## config.mk

```make
export PLATFORM = ihp-sg13g2
export DESIGN_NAME = eqp_freq_meter
export DESIGN_NICKNAME = d
export VERILOG_FILES = /design/src/rtl/eqp_freq_meter.sv
export SDC_FILE = /design/constraint.sdc
export NUM_CORES = 1
export LEC_CHECK = 0
export BUFFER_PORTS_ARGS = -buffer_cell sg13g2_buf_4
export CAP_MARGIN = 20
export CORE_ASPECT_RATIO = 1.25
export CORE_MARGIN = 24
export CORE_UTILIZATION = 55
export CTS_CLUSTER_DIAMETER = 80
export DETAILED_ROUTE_END_ITERATION = 7
export PLACE_DENSITY_LB_ADDON = 0.08
export REMOVE_ABC_BUFFERS = 1
export SYNTH_ARGS = -nofsm -noshare
export SYNTH_HDL_FRONTEND = slang
export SYNTH_SLANG_ARGS = --single-unit
```

## constraint.sdc

```tcl
create_clock -name clkin -period 10.7 [get_ports clkin]
set_input_delay 1.605 -clock clkin [delete_from_list [all_inputs] [get_ports clkin]]
set_output_delay 1.605 -clock clkin [all_outputs]
set_load 0.01 [all_outputs]
```

## src/rtl/eqp_freq_meter.sv

```systemverilog
// Equal-precision reciprocal frequency meter: gate aligned to sig_in edges.
// Build option: define EQP_CONTINUOUS_EN for automatic re-arm after each gate.
module eqp_freq_meter #(
  parameter int CNT_W       = 32,
  parameter int GATE_CYC    = 50000000,
  parameter int TIMEOUT_CYC = 100000000,
  parameter int SYNC_STAGES = 2
) (
  input  logic             clkin,
  input  logic             clr0,
  input  logic             start,
  input  logic             sig_in,
  input  logic [2:0]       sel,
  output logic             busy,
  output logic             done,
  output logic             valid,
  output logic             timeout,
  output logic             ovf,
  output logic [CNT_W-1:0] nx_cnt,
  output logic [CNT_W-1:0] ns_cnt,
  output logic [7:0]       rd_byte
);

  localparam int GW = $clog2(GATE_CYC + 1);
  localparam int TW = $clog2(TIMEOUT_CYC + 1);
  localparam logic [GW-1:0] GATE_L  = GW'(GATE_CYC);
  localparam logic [GW-1:0] GATE_M1 = GW'(GATE_CYC - 1);
  localparam logic [TW-1:0] TO_L    = TW'(TIMEOUT_CYC);
  localparam logic [CNT_W-1:0] CMAX = '1;

  typedef enum logic [1:0] {
    S_IDLE, S_ARM, S_MEAS, S_DONE
  } state_t;

  state_t state_q, state_d;

  logic [SYNC_STAGES-1:0] sync_q;
  logic                   prev_q;
  logic                   rise;

  logic [CNT_W-1:0] nx_q, nx_d;
  logic [CNT_W-1:0] ns_q, ns_d;
  logic [GW-1:0]    gcnt_q, gcnt_d;
  logic [TW-1:0]    wt_q, wt_d;
  logic             ovf_run_q, ovf_run_d;
  logic             to_run_q, to_run_d;
  logic [CNT_W-1:0] nx_res_q, nx_res_d;
  logic [CNT_W-1:0] ns_res_q, ns_res_d;
  logic             valid_q, valid_d;
  logic             to_q, to_d;
  logic             ovf_q, ovf_d;

  logic gate_full, gate_hit, to_lim;
  logic arm_to, meas_close, meas_to;
  logic [31:0] rd_word;

  // sig_in synchroniser chain plus edge-detect flop
  always_ff @(posedge clkin or posedge clr0) begin
    if (clr0) begin
      sync_q <= '0;
      prev_q <= 1'b0;
    end else begin
      sync_q <= {sync_q[SYNC_STAGES-2:0], sig_in};
      prev_q <= sync_q[SYNC_STAGES-1];
    end
  end

  assign rise = sync_q[SYNC_STAGES-1] & ~prev_q;

  assign gate_full  = (gcnt_q == GATE_L);
  assign gate_hit   = (gcnt_q >= GATE_M1);
  assign to_lim     = (wt_q == TO_L);
  assign arm_to     = (state_q == S_ARM) && !rise && to_lim;
  assign meas_close = (state_q == S_MEAS) && rise && gate_hit;
  assign meas_to    = (state_q == S_MEAS) && !meas_close
                      && gate_full && to_lim;

  // FSM state register
  always_ff @(posedge clkin or posedge clr0) begin
    if (clr0) state_q <= S_IDLE;
    else      state_q <= state_d;
  end

  // FSM next state; a closing edge beats the timeout limit
  always_comb begin
    state_d = state_q;
    unique case (state_q)
      S_IDLE: if (start) state_d = S_ARM;
      S_ARM: begin
        if (rise)        state_d = S_MEAS;
        else if (arm_to) state_d = S_DONE;
      end
      S_MEAS: begin
        if (meas_close || meas_to) state_d = S_DONE;
      end
      S_DONE: begin
`ifdef EQP_CONTINUOUS_EN
        state_d = S_ARM;
`else
        state_d = S_IDLE;
`endif
      end
      default: state_d = S_IDLE;
    endcase
  end

  // FSM outputs
  always_comb begin
    busy = (state_q == S_ARM) || (state_q == S_MEAS);
    done = (state_q == S_DONE);
  end

  // counters, timers and result latching
  always_comb begin
    nx_d      = nx_q;
    ns_d      = ns_q;
    gcnt_d    = gcnt_q;
    wt_d      = wt_q;
    ovf_run_d = ovf_run_q;
    to_run_d  = to_run_q;
    nx_res_d  = nx_res_q;
    ns_res_d  = ns_res_q;
    valid_d   = valid_q;
    to_d      = to_q;
    ovf_d     = ovf_q;
    unique case (state_q)
      S_IDLE: begin
        if (start) begin
          wt_d      = '0;
          valid_d   = 1'b0;
          to_d      = 1'b0;
          ovf_d     = 1'b0;
          ovf_run_d = 1'b0;
          to_run_d  = 1'b0;
        end
      end
      S_ARM: begin
        if (rise) begin
          nx_d      = '0;
          ns_d      = '0;
          gcnt_d    = '0;
          wt_d      = '0;
          ovf_run_d = 1'b0;
        end else begin
          if (!to_lim) wt_d = wt_q + 1'b1;
          to_run_d = arm_to;
        end
      end
      S_MEAS: begin
        if (ns_q == CMAX) ovf_run_d = 1'b1;
        else              ns_d = ns_q + 1'b1;
        if (rise) begin
          if (nx_q == CMAX) ovf_run_d = 1'b1;
          else              nx_d = nx_q + 1'b1;
        end
        if (!gate_full) gcnt_d = gcnt_q + 1'b1;
        if (!gate_full)   wt_d = '0;
        else if (!to_lim) wt_d = wt_q + 1'b1;
        to_run_d = meas_to;
      end
      S_DONE: begin
        if (!to_run_q) begin
          nx_res_d = nx_q;
          ns_res_d = ns_q;
        end
        valid_d  = !to_run_q;
        to_d     = to_run_q;
        ovf_d    = ovf_run_q;
        wt_d     = '0;
        to_run_d = 1'b0;
      end
      default: ;
    endcase
  end

  // datapath registers
  always_ff @(posedge clkin or posedge clr0) begin
    if (clr0) begin
      nx_q      <= '0;
      ns_q      <= '0;
      gcnt_q    <= '0;
      wt_q      <= '0;
      ovf_run_q <= 1'b0;
      to_run_q  <= 1'b0;
      nx_res_q  <= '0;
      ns_res_q  <= '0;
      valid_q   <= 1'b0;
      to_q      <= 1'b0;
      ovf_q     <= 1'b0;
    end else begin
      nx_q      <= nx_d;
      ns_q      <= ns_d;
      gcnt_q    <= gcnt_d;
      wt_q      <= wt_d;
      ovf_run_q <= ovf_run_d;
      to_run_q  <= to_run_d;
      nx_res_q  <= nx_res_d;
      ns_res_q  <= ns_res_d;
      valid_q   <= valid_d;
      to_q      <= to_d;
      ovf_q     <= ovf_d;
    end
  end

  // byte readout; bytes beyond CNT_W read as zero
  always_comb begin
    rd_word = '0;
    rd_word[CNT_W-1:0] = sel[2] ? ns_res_q : nx_res_q;
    rd_byte = rd_word[{sel[1:0], 3'b000} +: 8];
  end

  assign valid   = valid_q;
  assign timeout = to_q;
  assign ovf     = ovf_q;
  assign nx_cnt  = nx_res_q;
  assign ns_cnt  = ns_res_q;

endmodule

```

==> results.txt, run 1 <==
- Share of final-layout standard cells stronger than drive strength 1: 13.9%
* Slew @ Worst Pin: 501 ps
- Critical path class: input port to output port
* Hold path startpoint: sync_q[0]
- Counting cells, the worst reg-to-reg path comes to 10.
- Startpoint of the worst register-to-register path: state_q[1]
* Static Leak: 883 nW
* Buf/Inv on CP: 4
- R2R Path End: ns_q[15]
- Tot GR Track Use: approximately 8.4%
- Iteration-0 DRC Markers: 411
* Drc violations: 0
- The total area inside the core boundary comes to ~33,000 um^2.
* # H-tree levels: 5
- GPL Wtd Cong: 0.562
* Most frequent cells in the layout: 191 x sg13g2_dfrbpq_1, 96 x sg13g2_nor2_1, 95 x sg13g2_o21ai_1
* Layout area overhead: 12.4%
- Portion of total power attributed to the clock network: between 30% and 40%
- The finished layout holds between 1,000 and 1,500 standard cells, fillers aside.
- Switching share of power: 19.9%
- Hold worst-path end: sync_q[1]
- Initial antenna violation count: 0
* Post-DR wirelength/cell: 30.5 um
- In this run, the combinational gates consume between 10% and 20% of the power.
* Count of maximum capacitance violations: 0
- Entering global routing, the biggest net connects 17 pins.
- Worst-path clk slew: roughly 30 ps
* Worst min-delay path class: register to register
- 84 I/O pins were placed.
- # resized after CTS: 0
* Yosys cell types: 39
* VDD IR-drop max: 0.656 mV
* Endpoint class of the critical path: output port
- At the worst endpoint, the required time is 9100 ps.
- Number of tapcells: 0
- Clock root buffer master: sg13g2_buf_8
- Number of post-CTS setup repair buffers: 0
* Max-slew headroom at the worst pin: around four fifths
* Number of global-route vias before repair: around 7,500
- The die covers 53,300 um^2.
- In this run the tool buffered the top-level ports with between 80 and 90 buffer cells.
* Largest cells by area after synthesis: sg13g2_dfrbpq_1 51%, sg13g2_mux2_1 7.2%, sg13g2_o21ai_1 4.7%
* Maximum clock frequency: about 220 MHz
- Data arrival, critical path: 2860 ps
* Min-Delay Path Depth: 0
* Switching power: 0.388 mW
* Mapped Cells: around 1,000
- Clock network latency to the later pin of the worst-skew pair: 380 ps
* Overflow after GRT: 0
- Count of yosys warnings during synthesis: 1
- Clock tree synthesis inserted a total of slightly below 50 buffers.
* Max-fanout violation count: 1
- The worst register-to-register path has a setup slack of 8560 ps.
* Crit path launch type: input port
- Total wire length: 34,000 um
- Traced cell by cell, the critical path runs through buf_4 > buf_1 > buf_1 > mux4_1 > mux2_1 > buf_4.
- In the final timing run, aggregate negative setup slack is 0 ps.
* X dimension of the die: 211 um
- The finished cells cover 20,600 um^2.
- Routed via count: 7,484
* Power density of the placed cells: 94.6 nW/um^2
* Number of buffers on the longest clock path: 3
- Final ANT Viol Nets: 0
- Wire length of the first global-routing pass: 52,700 um
- Count of clock tree sinks: roughly 190
- Post-detail-place hpwl: 25,900 um
- 0 antenna diodes ended up in the layout.
* Internal power summed over all cells: 1.56 mW
- Of all nets on the critical path, the largest fanout is 7.
* Number of search-and-repair iterations in the first detailed-routing pass: 4
- The share of the Yosys chip area taken by registers is 51.0%.
- The initialized floorplan defines 53 standard-cell rows.
- The number of hold violations in the final report is 0.
* Most frequent standard cell in the layout excluding fill and tap cells: sg13g2_dfrbpq_1
- In this run the cell area of the synthesized design comes to around 18,000 um^2.
* Sequential cell area in the final layout: between 9000 and 10,000 um^2
- Dividing the final minimum period by the clock period gives 41.7%.
- Once the floorplan was initialized, standard cells occupied between 50% and 60% of the core.
- The number of max-slew violations in the final report was 0.
* Die span in y: ~250 um
- For the finished layout, the period the worst path requires is 4460 ps.
- Sequential share of power: 53.1%
- Buffers inserted to repair hold after CTS numbered 0.
* Slowest cell on crit path: sg13g2_buf_1
* Worst setup path start: sel[1]
- The layout has approximately 1,600 filler cells.
- Status: finished, violations left
- The final reports fail on max-fanout violations.
- Area of the multi-input gates: 7770 um^2
* Layout Nets: 1,123
* Top-area cell type share of the netlist area: 51.0%
* Post-placement cell count: 1,065
- The cell family contributing the most delay on the critical path is buffers and inverters.
- CTS tree: built
- Worst Skew: 15.1 ps
- Setup repair after global routing left no endpoint under its margin.
* Area leader, netlist: sg13g2_dfrbpq_1
- Placed instance area: 19,100 um^2
- In the routed layout, each cell is associated on average with a via count of 6.71.
- Setup violations remaining at the end of the flow were counted as 0.
- For this run, the slowest stage of the critical path takes roughly 350 ps.
- Total of flip-flops plus latches after synthesis: 191
- Average cell area after synthesis: 18.6 um^2
-- cell type report --
class                           count  area share (%)
Inverter                           29           0.766
Timing Repair Buffer              167            8.80
Clock inverter                      1          0.0264
Sequential cell                   191            45.4
Multi-Input combinational cell    678            37.7
Clock buffer                       49            7.30
-- cells by family (layout without fill, tap and decap cells) --
group,Yosys count,in the layout,share of synthesized area (%)
XOR/XNOR,50,50,3.96
AND/OR/NAND/NOR,380,380,19.4
flip-flops,191,191,51.0
multiplexers,90,90,10.7
buffers and inverters,119,246,6.57
AO/OA/AOI/OAI,158,158,8.41
-- how the worst max path moves through the flow --
stage,end,slack (ps),cells past startpoint
2_1_floorplan,gcnt_q[0],5650,1
3_3_place_gp,rd_byte[7],6300,6
3_5_place_dp,rd_byte[7],6240,6
4_1_cts,rd_byte[7],6240,6
5_1_grt,rd_byte[7],6190,6
6_report,rd_byte[7],6240,6
-- state kept, by name, summed over array words and instances (netlist names), 2 cells and up --
name	cells
ns_cnt	32
gcnt_q	26
state_q	2
sync_q	2
wt_q	27
nx_q	32
nx_cnt	32
ns_q	32
-- synthesized netlist by cell type, drive strengths merged --
library cell	n
dfrbpq	191
nor2	99
o21ai	95
buf	90
mux2	74
nand2	59
a21oi	43
nand3	37
nand4	33
nor3	30
inv	29
xnor2	27
and2	24
xor2	23
and4	18
nor4	18
mux4	16
nand2b	16
a21o	15
and3	13
nor2b	9
or2	8
nand3b	7
or3	5
or4	4
a22oi	3
a221oi	2
-- power groups by stage --
stage,clock network (mW),logic (mW),registers (mW)
4_1_cts,0.668,0.254,1.03
6_report,0.661,0.253,1.04
2_1_floorplan,0,0.187,1.05
3_5_place_dp,0,0.253,1.04
3_3_place_gp,0,0.251,1.04
5_1_grt,0.699,0.280,1.04
-- through the flow --
step / worst slack [ps] / total power [mW] / hold slack (ps) / utilization [%]
final: 6240 / 1.95 / 191 / 63.0
after global routing: 6190 / 2.02 / 194 / 63.0
after CTS: 6240 / 1.96 / 192 / 63.0
after detailed placement: 6240 / 1.30 / 184 / 58.4
after global placement: 6300 / 1.29 / 184 / 58.4
after floorplan: 5650 / 1.24 / 184 / -
-- metal layers --
metal	routed length [um]	vias to the layer above	share of wire [%]	track usage, %
Metal5	1	-	0.0029	0
Metal2	18600	3466	55	21.8
Metal3	14600	129	43	12.8
Metal1	-	3887	-	-
Metal4	815	2	2.4	0.0566
Power figures use the tool's default switching activity.
==> run 2: changes to the inputs <==
--- a/config.mk
+++ b/config.mk
@@ -5,6 +5,7 @@
 export SDC_FILE = /design/constraint.sdc
 export NUM_CORES = 1
 export LEC_CHECK = 0
+export ABC_AREA = 1
 export BUFFER_PORTS_ARGS = -buffer_cell sg13g2_buf_4
 export CAP_MARGIN = 20
 export CORE_ASPECT_RATIO = 1.25
==> constraint.sdc (replaced) <==
create_clock -name clkin -period 4.4 [get_ports clkin]
set_input_delay 0.66 -clock clkin [delete_from_list [all_inputs] [get_ports clkin]]
set_output_delay 0.66 -clock clkin [all_outputs]
set_load 0.01 [all_outputs]
==> run 2 against run 1 <==
Against the previous run:
- the run still ends with max-fanout violations unresolved
- non-clock buffer count up 22
- global-route usage up 0.64 points
- design area up 1.2%
- power up 150%
- sequential share of layout area down 0.56 points
- largest cell class unchanged
==> results.txt, run 2 <==
- The total of flip-flops plus latches after synthesis came to 191 (unchanged).
* Crit path launch type: register (was input port)
- Dividing the final minimum period by the clock period gives 79.2%.
* Dominant register cell in the synthesized netlist: sg13g2_dfrbpq_1 (unchanged)
- The maximum level of the CTS H-tree was 5 (unchanged).
* Yosys cell types: 28 (was 39)
- Drc violations: 0 (unchanged)
* Static Leak: 795 nW (was 883 nW)
- The cell with the most instances after synthesis is sg13g2_dfrbpq_1 (unchanged).
* VDD IR-drop max: 3.08 mV (was 0.656 mV)
- Number of post-CTS setup repair buffers: 0 (unchanged)
- Number of buffers on the longest clock path: 3 (unchanged)
* Number of hold-slack violations in the final timing report: 0 (unchanged)
- The clock slew seen by the registers of the worst setup and hold paths was 30 ps (about the same).
- CTS buffer count: 49 (unchanged)
* # resized after CTS: 0 (unchanged)
- Tot GR Track Use: 9.07% (was 8.44%)
- The mean number of vias per cell was 6.21 (was 6.71).
* Wire length of the first global-routing pass: 55,800 um (was 52,700 um)
- Worst path max stage delay: 220 ps (was 350 ps)
- The fraction of final layout cells sized beyond drive strength 1 was 15.5% (was 13.9%).
* Post-placement cell count: 1,337 (was 1,065)
- The via total after detailed routing was 8,613 (was 7,484).
- The required time of the critical path was 4650 ps (was 9100 ps).
- Starting utilization of the core area: 56.5% (was 56.1%)
- Post-synth top cells: 191 x sg13g2_dfrbpq_1, 167 x sg13g2_nand2_1, 163 x sg13g2_inv_1, 137 x sg13g2_nor2_1, 113 x sg13g2_o21ai_1 (was 191 x sg13g2_dfrbpq_1, 96 x sg13g2_nor2_1, 95 x sg13g2_o21ai_1, 73 x sg13g2_mux2_1, 59 x sg13g2_nand2_1)
- Layout area overhead: 16.5% (was 12.4%)
- The TritonCTS clock tree was built (unchanged).
- The final-layout worst hold slack came to 194 ps (was 191 ps).
* Mapped Cells: 1,203 (was 988)
- Maximum fanout along the worst path: 8 (was 7)
- The CTS sink count is 191 (unchanged).
- Standard cell core area: 31,700 um^2 (was 32,700 um^2)
- Timing would allow up to 287 MHz.
* Critical path class: register to register (was input port to output port)
* Number of antenna repair diodes: 0 (unchanged)
* Most frequent standard cell in the layout excluding fill and tap cells: sg13g2_dfrbpq_1 (unchanged)
- Endpoint class of the critical path: register (was output port)
- Number of global-route vias before repair: 8,494 (was 7,513)
- The net count of the finished layout came to 1,395 (was 1,123).
* Max-fanout violation count: 1 (unchanged)
- The critical path arrival came to 3740 ps (was 2860 ps).
* Number of tapcells: 0 (unchanged)
- Buf/Inv on CP: 2 (was 4)
* Average cell area after synthesis: 14.9 um^2 (was 18.6 um^2)
- The die boundary width came to 209 um (was 211 um).
* Power density of the placed cells: 230 nW/um^2 (was 94.6 nW/um^2)
- The number of buffers inserted by port buffering came to 83 (unchanged).
- The synthesis warning total was 1 (unchanged).
* Number of search-and-repair iterations in the first detailed-routing pass: 4 (unchanged)
* Io pins: 84 (unchanged)
* Die outline area: 52,300 um^2 (was 53,300 um^2)
* GPL Wtd Cong: 0.542 (was 0.562)
- Setup Total Neg Slack: 0 ps (unchanged)
- Top-area cell type share of the netlist area: 52.2% (was 51.0%)
* Placement row count: 52 (was 53)
- Slowest cell on crit path: sg13g2_dfrbpq_1 (was sg13g2_buf_1)
* Slew @ Worst Pin: 371 ps (was 501 ps)
* Status: finished, violations left (unchanged)
* RSZ-0062 raised after global routing: no (unchanged)
* Max-slew headroom at the worst pin: 85.2% (was 80.0%)
* Cell family with most CP delay: simple AND/OR/NAND/NOR gates (was buffers and inverters)
- The remaining global-route overflow was 0 (unchanged).
- Final Non-Filler Cells: 1,387 (was 1,115)
- The initial DRC count came to 452 (was 411).
- The detailed placer's ending HPWL is 28,000 um (was 25,900 um).
* Largest cells by area after synthesis: sg13g2_dfrbpq_1 52%, sg13g2_nand2_1 6.8%, sg13g2_o21ai_1 5.7% (was sg13g2_dfrbpq_1 51%, sg13g2_mux2_1 7.2%, sg13g2_o21ai_1 4.7%)
- Most frequent cells in the layout: 191 x sg13g2_dfrbpq_1, 167 x sg13g2_nand2_1, 164 x sg13g2_inv_1 (was 191 x sg13g2_dfrbpq_1, 96 x sg13g2_nor2_1, 95 x sg13g2_o21ai_1).
- The register area share after synthesis was 52.2% (was 51.0%).
* Critical Path, Cell by Cell: nand2_2 > nor3_2 > nand4_1 > nor3_2 > nand4_1 > nor3_2 > nand4_1 > nor3_2 > nand4_1 > nor3_2 > nand4_1 > nor3_2 > nand4_1 > nand3_1 > nand2_2 > buf_1 > buf_1 > nand2_2 > nand2_2 (was buf_4 > buf_1 > buf_1 > mux4_1 > mux2_1 > buf_4)
* Area leader, netlist: sg13g2_dfrbpq_1 (unchanged)
- Post-DR wirelength/cell: 25.6 um (was 30.5 um)
- Violated checks: max-fanout violations (unchanged)
- The height of the die was 250 um (was 252 um).
* Clock network latency to the later pin of the worst-skew pair: 380 ps (about the same)
* Final ANT Viol Nets: 0 (unchanged)
- The number of max-cap violations is 0 (unchanged).
- Initial antenna violation count: 0 (unchanged)
- For the finished layout, the period the worst path requires is 3480 ps.
- The library cell used as clock root buffer was sg13g2_buf_8 (unchanged).
* Total wire length: 35,400 um (was 34,000 um)
- Worst Skew: 10.4 ps (was 15.1 ps)
- The area of the mapped netlist is 17,900 um^2 (was 18,300 um^2).
- The number of buffers inserted by hold repair at cts is 0 (unchanged).
- Final Slew Violations: 0 (unchanged)
* Count of endpoints failing setup in the final report: 0 (unchanged)
- Pin count of the biggest net entering global routing: 17 (unchanged)
- The type of the most critical hold path is register to register (unchanged).
-- run 2: worst register-to-register path, stage by stage, from the launching register on --
cell	delay, ps
sg13g2_dfrbpq_1	220
sg13g2_nand2_2	80
sg13g2_nor3_2	130
sg13g2_nand4_1	200
sg13g2_nor3_2	170
sg13g2_nand4_1	220
sg13g2_nor3_2	170
sg13g2_nand4_1	210
sg13g2_nor3_2	170
sg13g2_nand4_1	220
sg13g2_nor3_2	180
sg13g2_nand4_1	210
sg13g2_nor3_2	160
sg13g2_nand4_1	170
sg13g2_nand3_1	190
sg13g2_nand2_2	190
sg13g2_buf_1	180
sg13g2_buf_1	210
sg13g2_nand2_2	70
sg13g2_nand2_2	40
-- run 2: layout make-up --
cell class / count / area (um^2)
inverter: 164 / 894
clock inverter: 1 / 5.44
clock buffer: 49 / 1500
fill: 1624 / 10800
timing repair buffer: 189 / 1970
multi-input combinational: 793 / 7130
sequential: 191 / 9360
-- run 2: kinds of logic after synthesis --
| kind of cell | synth area share (%) |
|---|---|
| muxes | 2.23 |
| AOI/OAI and AO/OA | 8.01 |
| and+or+nand+nor | 29.5 |
| DFF | 52.2 |
| buffers and inverters | 7.93 |
| xor gates and xnor gates | 0.0810 |
-- run 2: per-stage QoR --
stage | total power, mW | util [%] | worst slack (ps) | area [um^2]
detailed placement | 3.21 | 61.1 | 966 | 19400
CTS | 4.81 | 65.8 | 955 | 20900
global route | 4.97 | 65.8 | 528 | 20900
floorplan | 2.92 | - | 292 | 17400
finish | 4.79 | 65.8 | 915 | 20900
global placement | 3.20 | 61.1 | 1160 | 19400
-- run 2: path summary, 6_finish.rpt --
kind	start	depth (start not counted)	slack, ps	end
max	nx_q[0]	19	920	nx_q[20]
min	sync_q[0]	0	190	sync_q[1]
max reg2reg	nx_q[0]	19	920	nx_q[20]
min reg2reg	sync_q[0]	0	190	sync_q[1]
max in group asynchronous	clr0	7	2670	ns_q[3]
min in group asynchronous	clr0	2	660	nx_cnt[27]
-- run 2: where the power goes --
group          switching, mW  total, mW  internal [mW]
Combinational          0.497      0.694          0.197
Sequential            0.0374       2.49           2.45
Clock                  0.529       1.61           1.08
Total                   1.06       4.79           3.73
-- run 2: per-layer routing --
metal   GRT usage [%]  share of wire, %  wire length, um  vias up
Metal2           24.3                55            19600     3985
Metal1              -                 -                -     4446
Metal4              0               2.7              972        0
Metal3           13.3                42            14800      182
Metal5              0                 0                0        -
==> run 3: changes to the inputs <==
--- a/config.mk
+++ b/config.mk
@@ -10,7 +10,7 @@
 export CAP_MARGIN = 20
 export CORE_ASPECT_RATIO = 1.25
 export CORE_MARGIN = 24
-export CORE_UTILIZATION = 55
+export CORE_UTILIZATION = 54
 export CTS_CLUSTER_DIAMETER = 80
 export DETAILED_ROUTE_END_ITERATION = 7
 export PLACE_DENSITY_LB_ADDON = 0.08
==> constraint.sdc (replaced) <==
create_clock -name clkin -period 3 [get_ports clkin]
set_input_delay 0.45 -clock clkin [delete_from_list [all_inputs] [get_ports clkin]]
set_output_delay 0.45 -clock clkin [all_outputs]
set_load 0.01 [all_outputs]
==> run 3 against run 2 <==
Against the previous run:
- the run ends with max-fanout violations, negative setup slack unresolved
- worst hold slack worse by 26 ps
- design area is 5.1% higher
- wire length is 6.2% higher
- sequential cell count is the same
- combinational power up 74%
- non-clock buffer count grew 106
- count of clock-buffer cells in the layout did not move
- largest cell class unchanged
- clock power increased by 46%
- sequential power up 47%
- die area is 1.5% higher
- sequential share of layout area decreased by 2.1 points
- fmax rose by 11%
==> results.txt, run 3 (synthesis results as in run 2) <==
- Status: finished, violations left (unchanged)
* Violated checks: max-fanout violations, negative setup slack (was max-fanout violations)
- Routed via count: 9,071 (was 8,613)
- Data arrival, critical path: 3390 ps (was 3740 ps)
- The transition at the pin with the smallest max-transition slack was 343 ps (was 371 ps).
- CTS tree: built (unchanged)
- Cell type with the highest occurrence count on the critical path: sg13g2_buf_1
- Clock network latency to the later pin of the worst-skew pair: 370 ps (was 380 ps)
- Number of search-and-repair iterations in the first detailed-routing pass: 5 (was 4)
* Max-slew headroom at the worst pin: 86.3% (was 85.2%)
* Die span in y: 252 um (was 250 um)
- The CTS sink count was 191 (unchanged).
- The net count of the finished layout is 1,501 (was 1,395).
* Final Slew Violations: 0 (unchanged)
- Pin count of the biggest net entering global routing: 17 (unchanged)
* Most frequent standard cell in the layout excluding fill and tap cells: sg13g2_buf_1 (was sg13g2_dfrbpq_1)
- The final weighted congestion of routability-driven global placement was 0.531 (was 0.542).
* Setup Total Neg Slack: -561 ps (was 0 ps)
- The clock period minus final worst setup slack is 3140 ps (was 3480 ps).
- The number of inserted filler cells in the final layout was 1,593 (was 1,624).
- The largest clock skew in the final design is 5.50 ps (was 10.4 ps).
- The mean number of vias per cell was 6.08 (was 6.21).
* Critical path class: register to register (unchanged)
* Static Leak: 809 nW (was 795 nW)
* Overflow after GRT: 0 (unchanged)
- Fraction of the core area covered by cells at the end of the flow: 67.3% (was 65.8%)
- Final Hold Slack: 168 ps (was 194 ps)
- # H-tree levels: 5 (unchanged)
- Io pins: 84 (unchanged)
- The smallest setup slack after layout came to -140 ps (was 915 ps).
- The clock slew seen by the registers of the worst setup and hold paths was 30 ps (about the same).
* Number of global-route vias before repair: 8,504 (was 8,494)
- The initial DRC count was 498 (was 452).
- The minimum setup slack after placement came to -13.7 ps (was 966 ps).
- Count of maximum capacitance violations: 0 (unchanged)
* Crit path launch type: register (unchanged)
- Most frequent cells in the layout: 190 x sg13g2_buf_1, 187 x sg13g2_dfrbpq_1, 165 x sg13g2_nand2_1 (was 191 x sg13g2_dfrbpq_1, 167 x sg13g2_nand2_1, 164 x sg13g2_inv_1)
* Post-route clock period utilization: 105% (was 79.2%)
- Endpoint class of the critical path: register (unchanged)
- The initial antenna violation count came to 0 (unchanged).
* Total wire length: 37,600 um (was 35,400 um)
- The number of well taps came to 0 (unchanged).
- Number of hold-slack violations in the final timing report: 0 (unchanged)
* Post-detail-place hpwl: 28,200 um (was 28,000 um)
- Clock root buffer master: sg13g2_buf_8 (unchanged)
* Power, Total: 7.22 mW (was 4.79 mW)
- The maximum frequency from static timing analysis was 318 MHz (was 287 MHz).
* Share of final-layout standard cells stronger than drive strength 1: 16.7% (was 15.5%)
- The maximum root-to-sink buffer count is 3 (unchanged).
- Max-fanout violation count: 1 (unchanged)
- The core area is 32,600 um^2 (was 31,700 um^2).
- Drc violations: 0 (unchanged)
- Worst EP required: 3250 ps (was 4650 ps)
* Count of endpoints failing setup in the final report: 23 (was 0)
* Starting utilization of the core area: 54.9% (was 56.5%)
- CTS buffer count: 49 (unchanged)
* Tot GR Track Use: 9.10% (was 9.07%)
* Number of antenna repair diodes: 0 (unchanged)
- The die boundary width was 211 um (was 209 um).
* Post-DR wirelength/cell: 25.2 um (was 25.6 um)
- RSZ-0062 raised after global routing: yes (was no)
- Die outline area: 53,100 um^2 (was 52,300 um^2)
- VDD IR-drop max: 5.47 mV (was 3.08 mV)
- Power density of the placed cells: 329 nW/um^2 (was 230 nW/um^2)
- The area added between synthesis and finish came to 22.4% (was 16.5%).
- Maximum fanout along the worst path: 3 (was 8)
- The number of core rows was 53 (was 52).
- Worst min-delay path class: input port to register (was register to register)
- The post-detailed-route count of antenna-violating nets is 0 (unchanged).
- The master of the slowest instance on the critical path was sg13g2_dfrbpq_2 (was sg13g2_dfrbpq_1).
- Worst path max stage delay: 200 ps (was 220 ps)
* Buffers added on ports: 83 (unchanged)
* Wire length of the first global-routing pass: 56,800 um (was 55,800 um)
==> run 3: changes by cell type in the layout (fill, tap and decap cells not counted), moves of 2 or more <==
cell / before / now
sg13g2_buf_16: 16 / 18
sg13g2_buf_1: 106 / 190
sg13g2_nand2_1: 167 / 165
sg13g2_nand2_2: 67 / 69
sg13g2_nor3_1: 84 / 81
sg13g2_buf_2: 0 / 10
sg13g2_dfrbpq_2: 0 / 4
sg13g2_dfrbpq_1: 191 / 187
sg13g2_buf_8: 33 / 42
sg13g2_nor3_2: 10 / 13
==> run 3: worst paths after layout <==
check,slack (ps),from,cells past startpoint,endpoint
worst max-delay path,-140,nx_q[0],34,nx_q[11]
worst min-delay path,170,sig_in,1,sync_q[0]
min in group asynchronous,550,clr0,3,nx_cnt[31]
max in group asynchronous,1680,clr0,6,ns_cnt[15]
worst max register to register,-140,nx_q[0],34,nx_q[11]
worst min register to register,200,sync_q[0],0,sync_q[1]
==> run 3: layout make-up <==
| cell class | count | area [um^2] | area share (%) |
|---|---|---|---|
| timing repair buffer | 295 | 2990 | 13.6 |
| inverter | 164 | 896 | 4.09 |
| multi-input combinational | 793 | 7170 | 32.7 |
| clock buffer | 49 | 1500 | 6.86 |
| sequential | 191 | 9360 | 42.7 |
| clock inverter | 1 | 5.44 | 0.0248 |
==> run 3: what timing repair did <==
item	in CTS	in global routing
resized for setup	0	44
setup endpoints to repair	21	67
pin swaps	1	20
setup buffers	1	89
hold buffers	0	0
==> run 3: per-stage QoR <==
step / cells / cell area, um^2
3_3_place_gp: 1354 / 19500
4_1_cts: 1405 / 21000
3_5_place_dp: 1354 / 19500
2_1_floorplan: 1148 / 17400
5_1_grt: 1493 / 21900
6_report: 1493 / 21900
==> run 3: layer usage <==
metal	part of all wire, %	track usage, %	up-vias	wire length [um]
Metal1	-	-	4658	-
Metal2	55	24.3	4132	20800
Metal3	40	13.3	277	15000
Metal4	4.8	0.168	4	1830
Metal5	0.016	0	-	6
==> run 3: power breakdown <==
group	internal, mW	total [mW]	switching (mW)
clock	1.58	2.35	0.771
sequential	3.60	3.65	0.0525
combinational	0.424	1.21	0.790
==> run 3: worst max-delay path: cells and delay by family (launching register included) <==
kind	cells	cell delay, ps
buf+inv	24	1800
flops	1	200
simple gates	10	1020
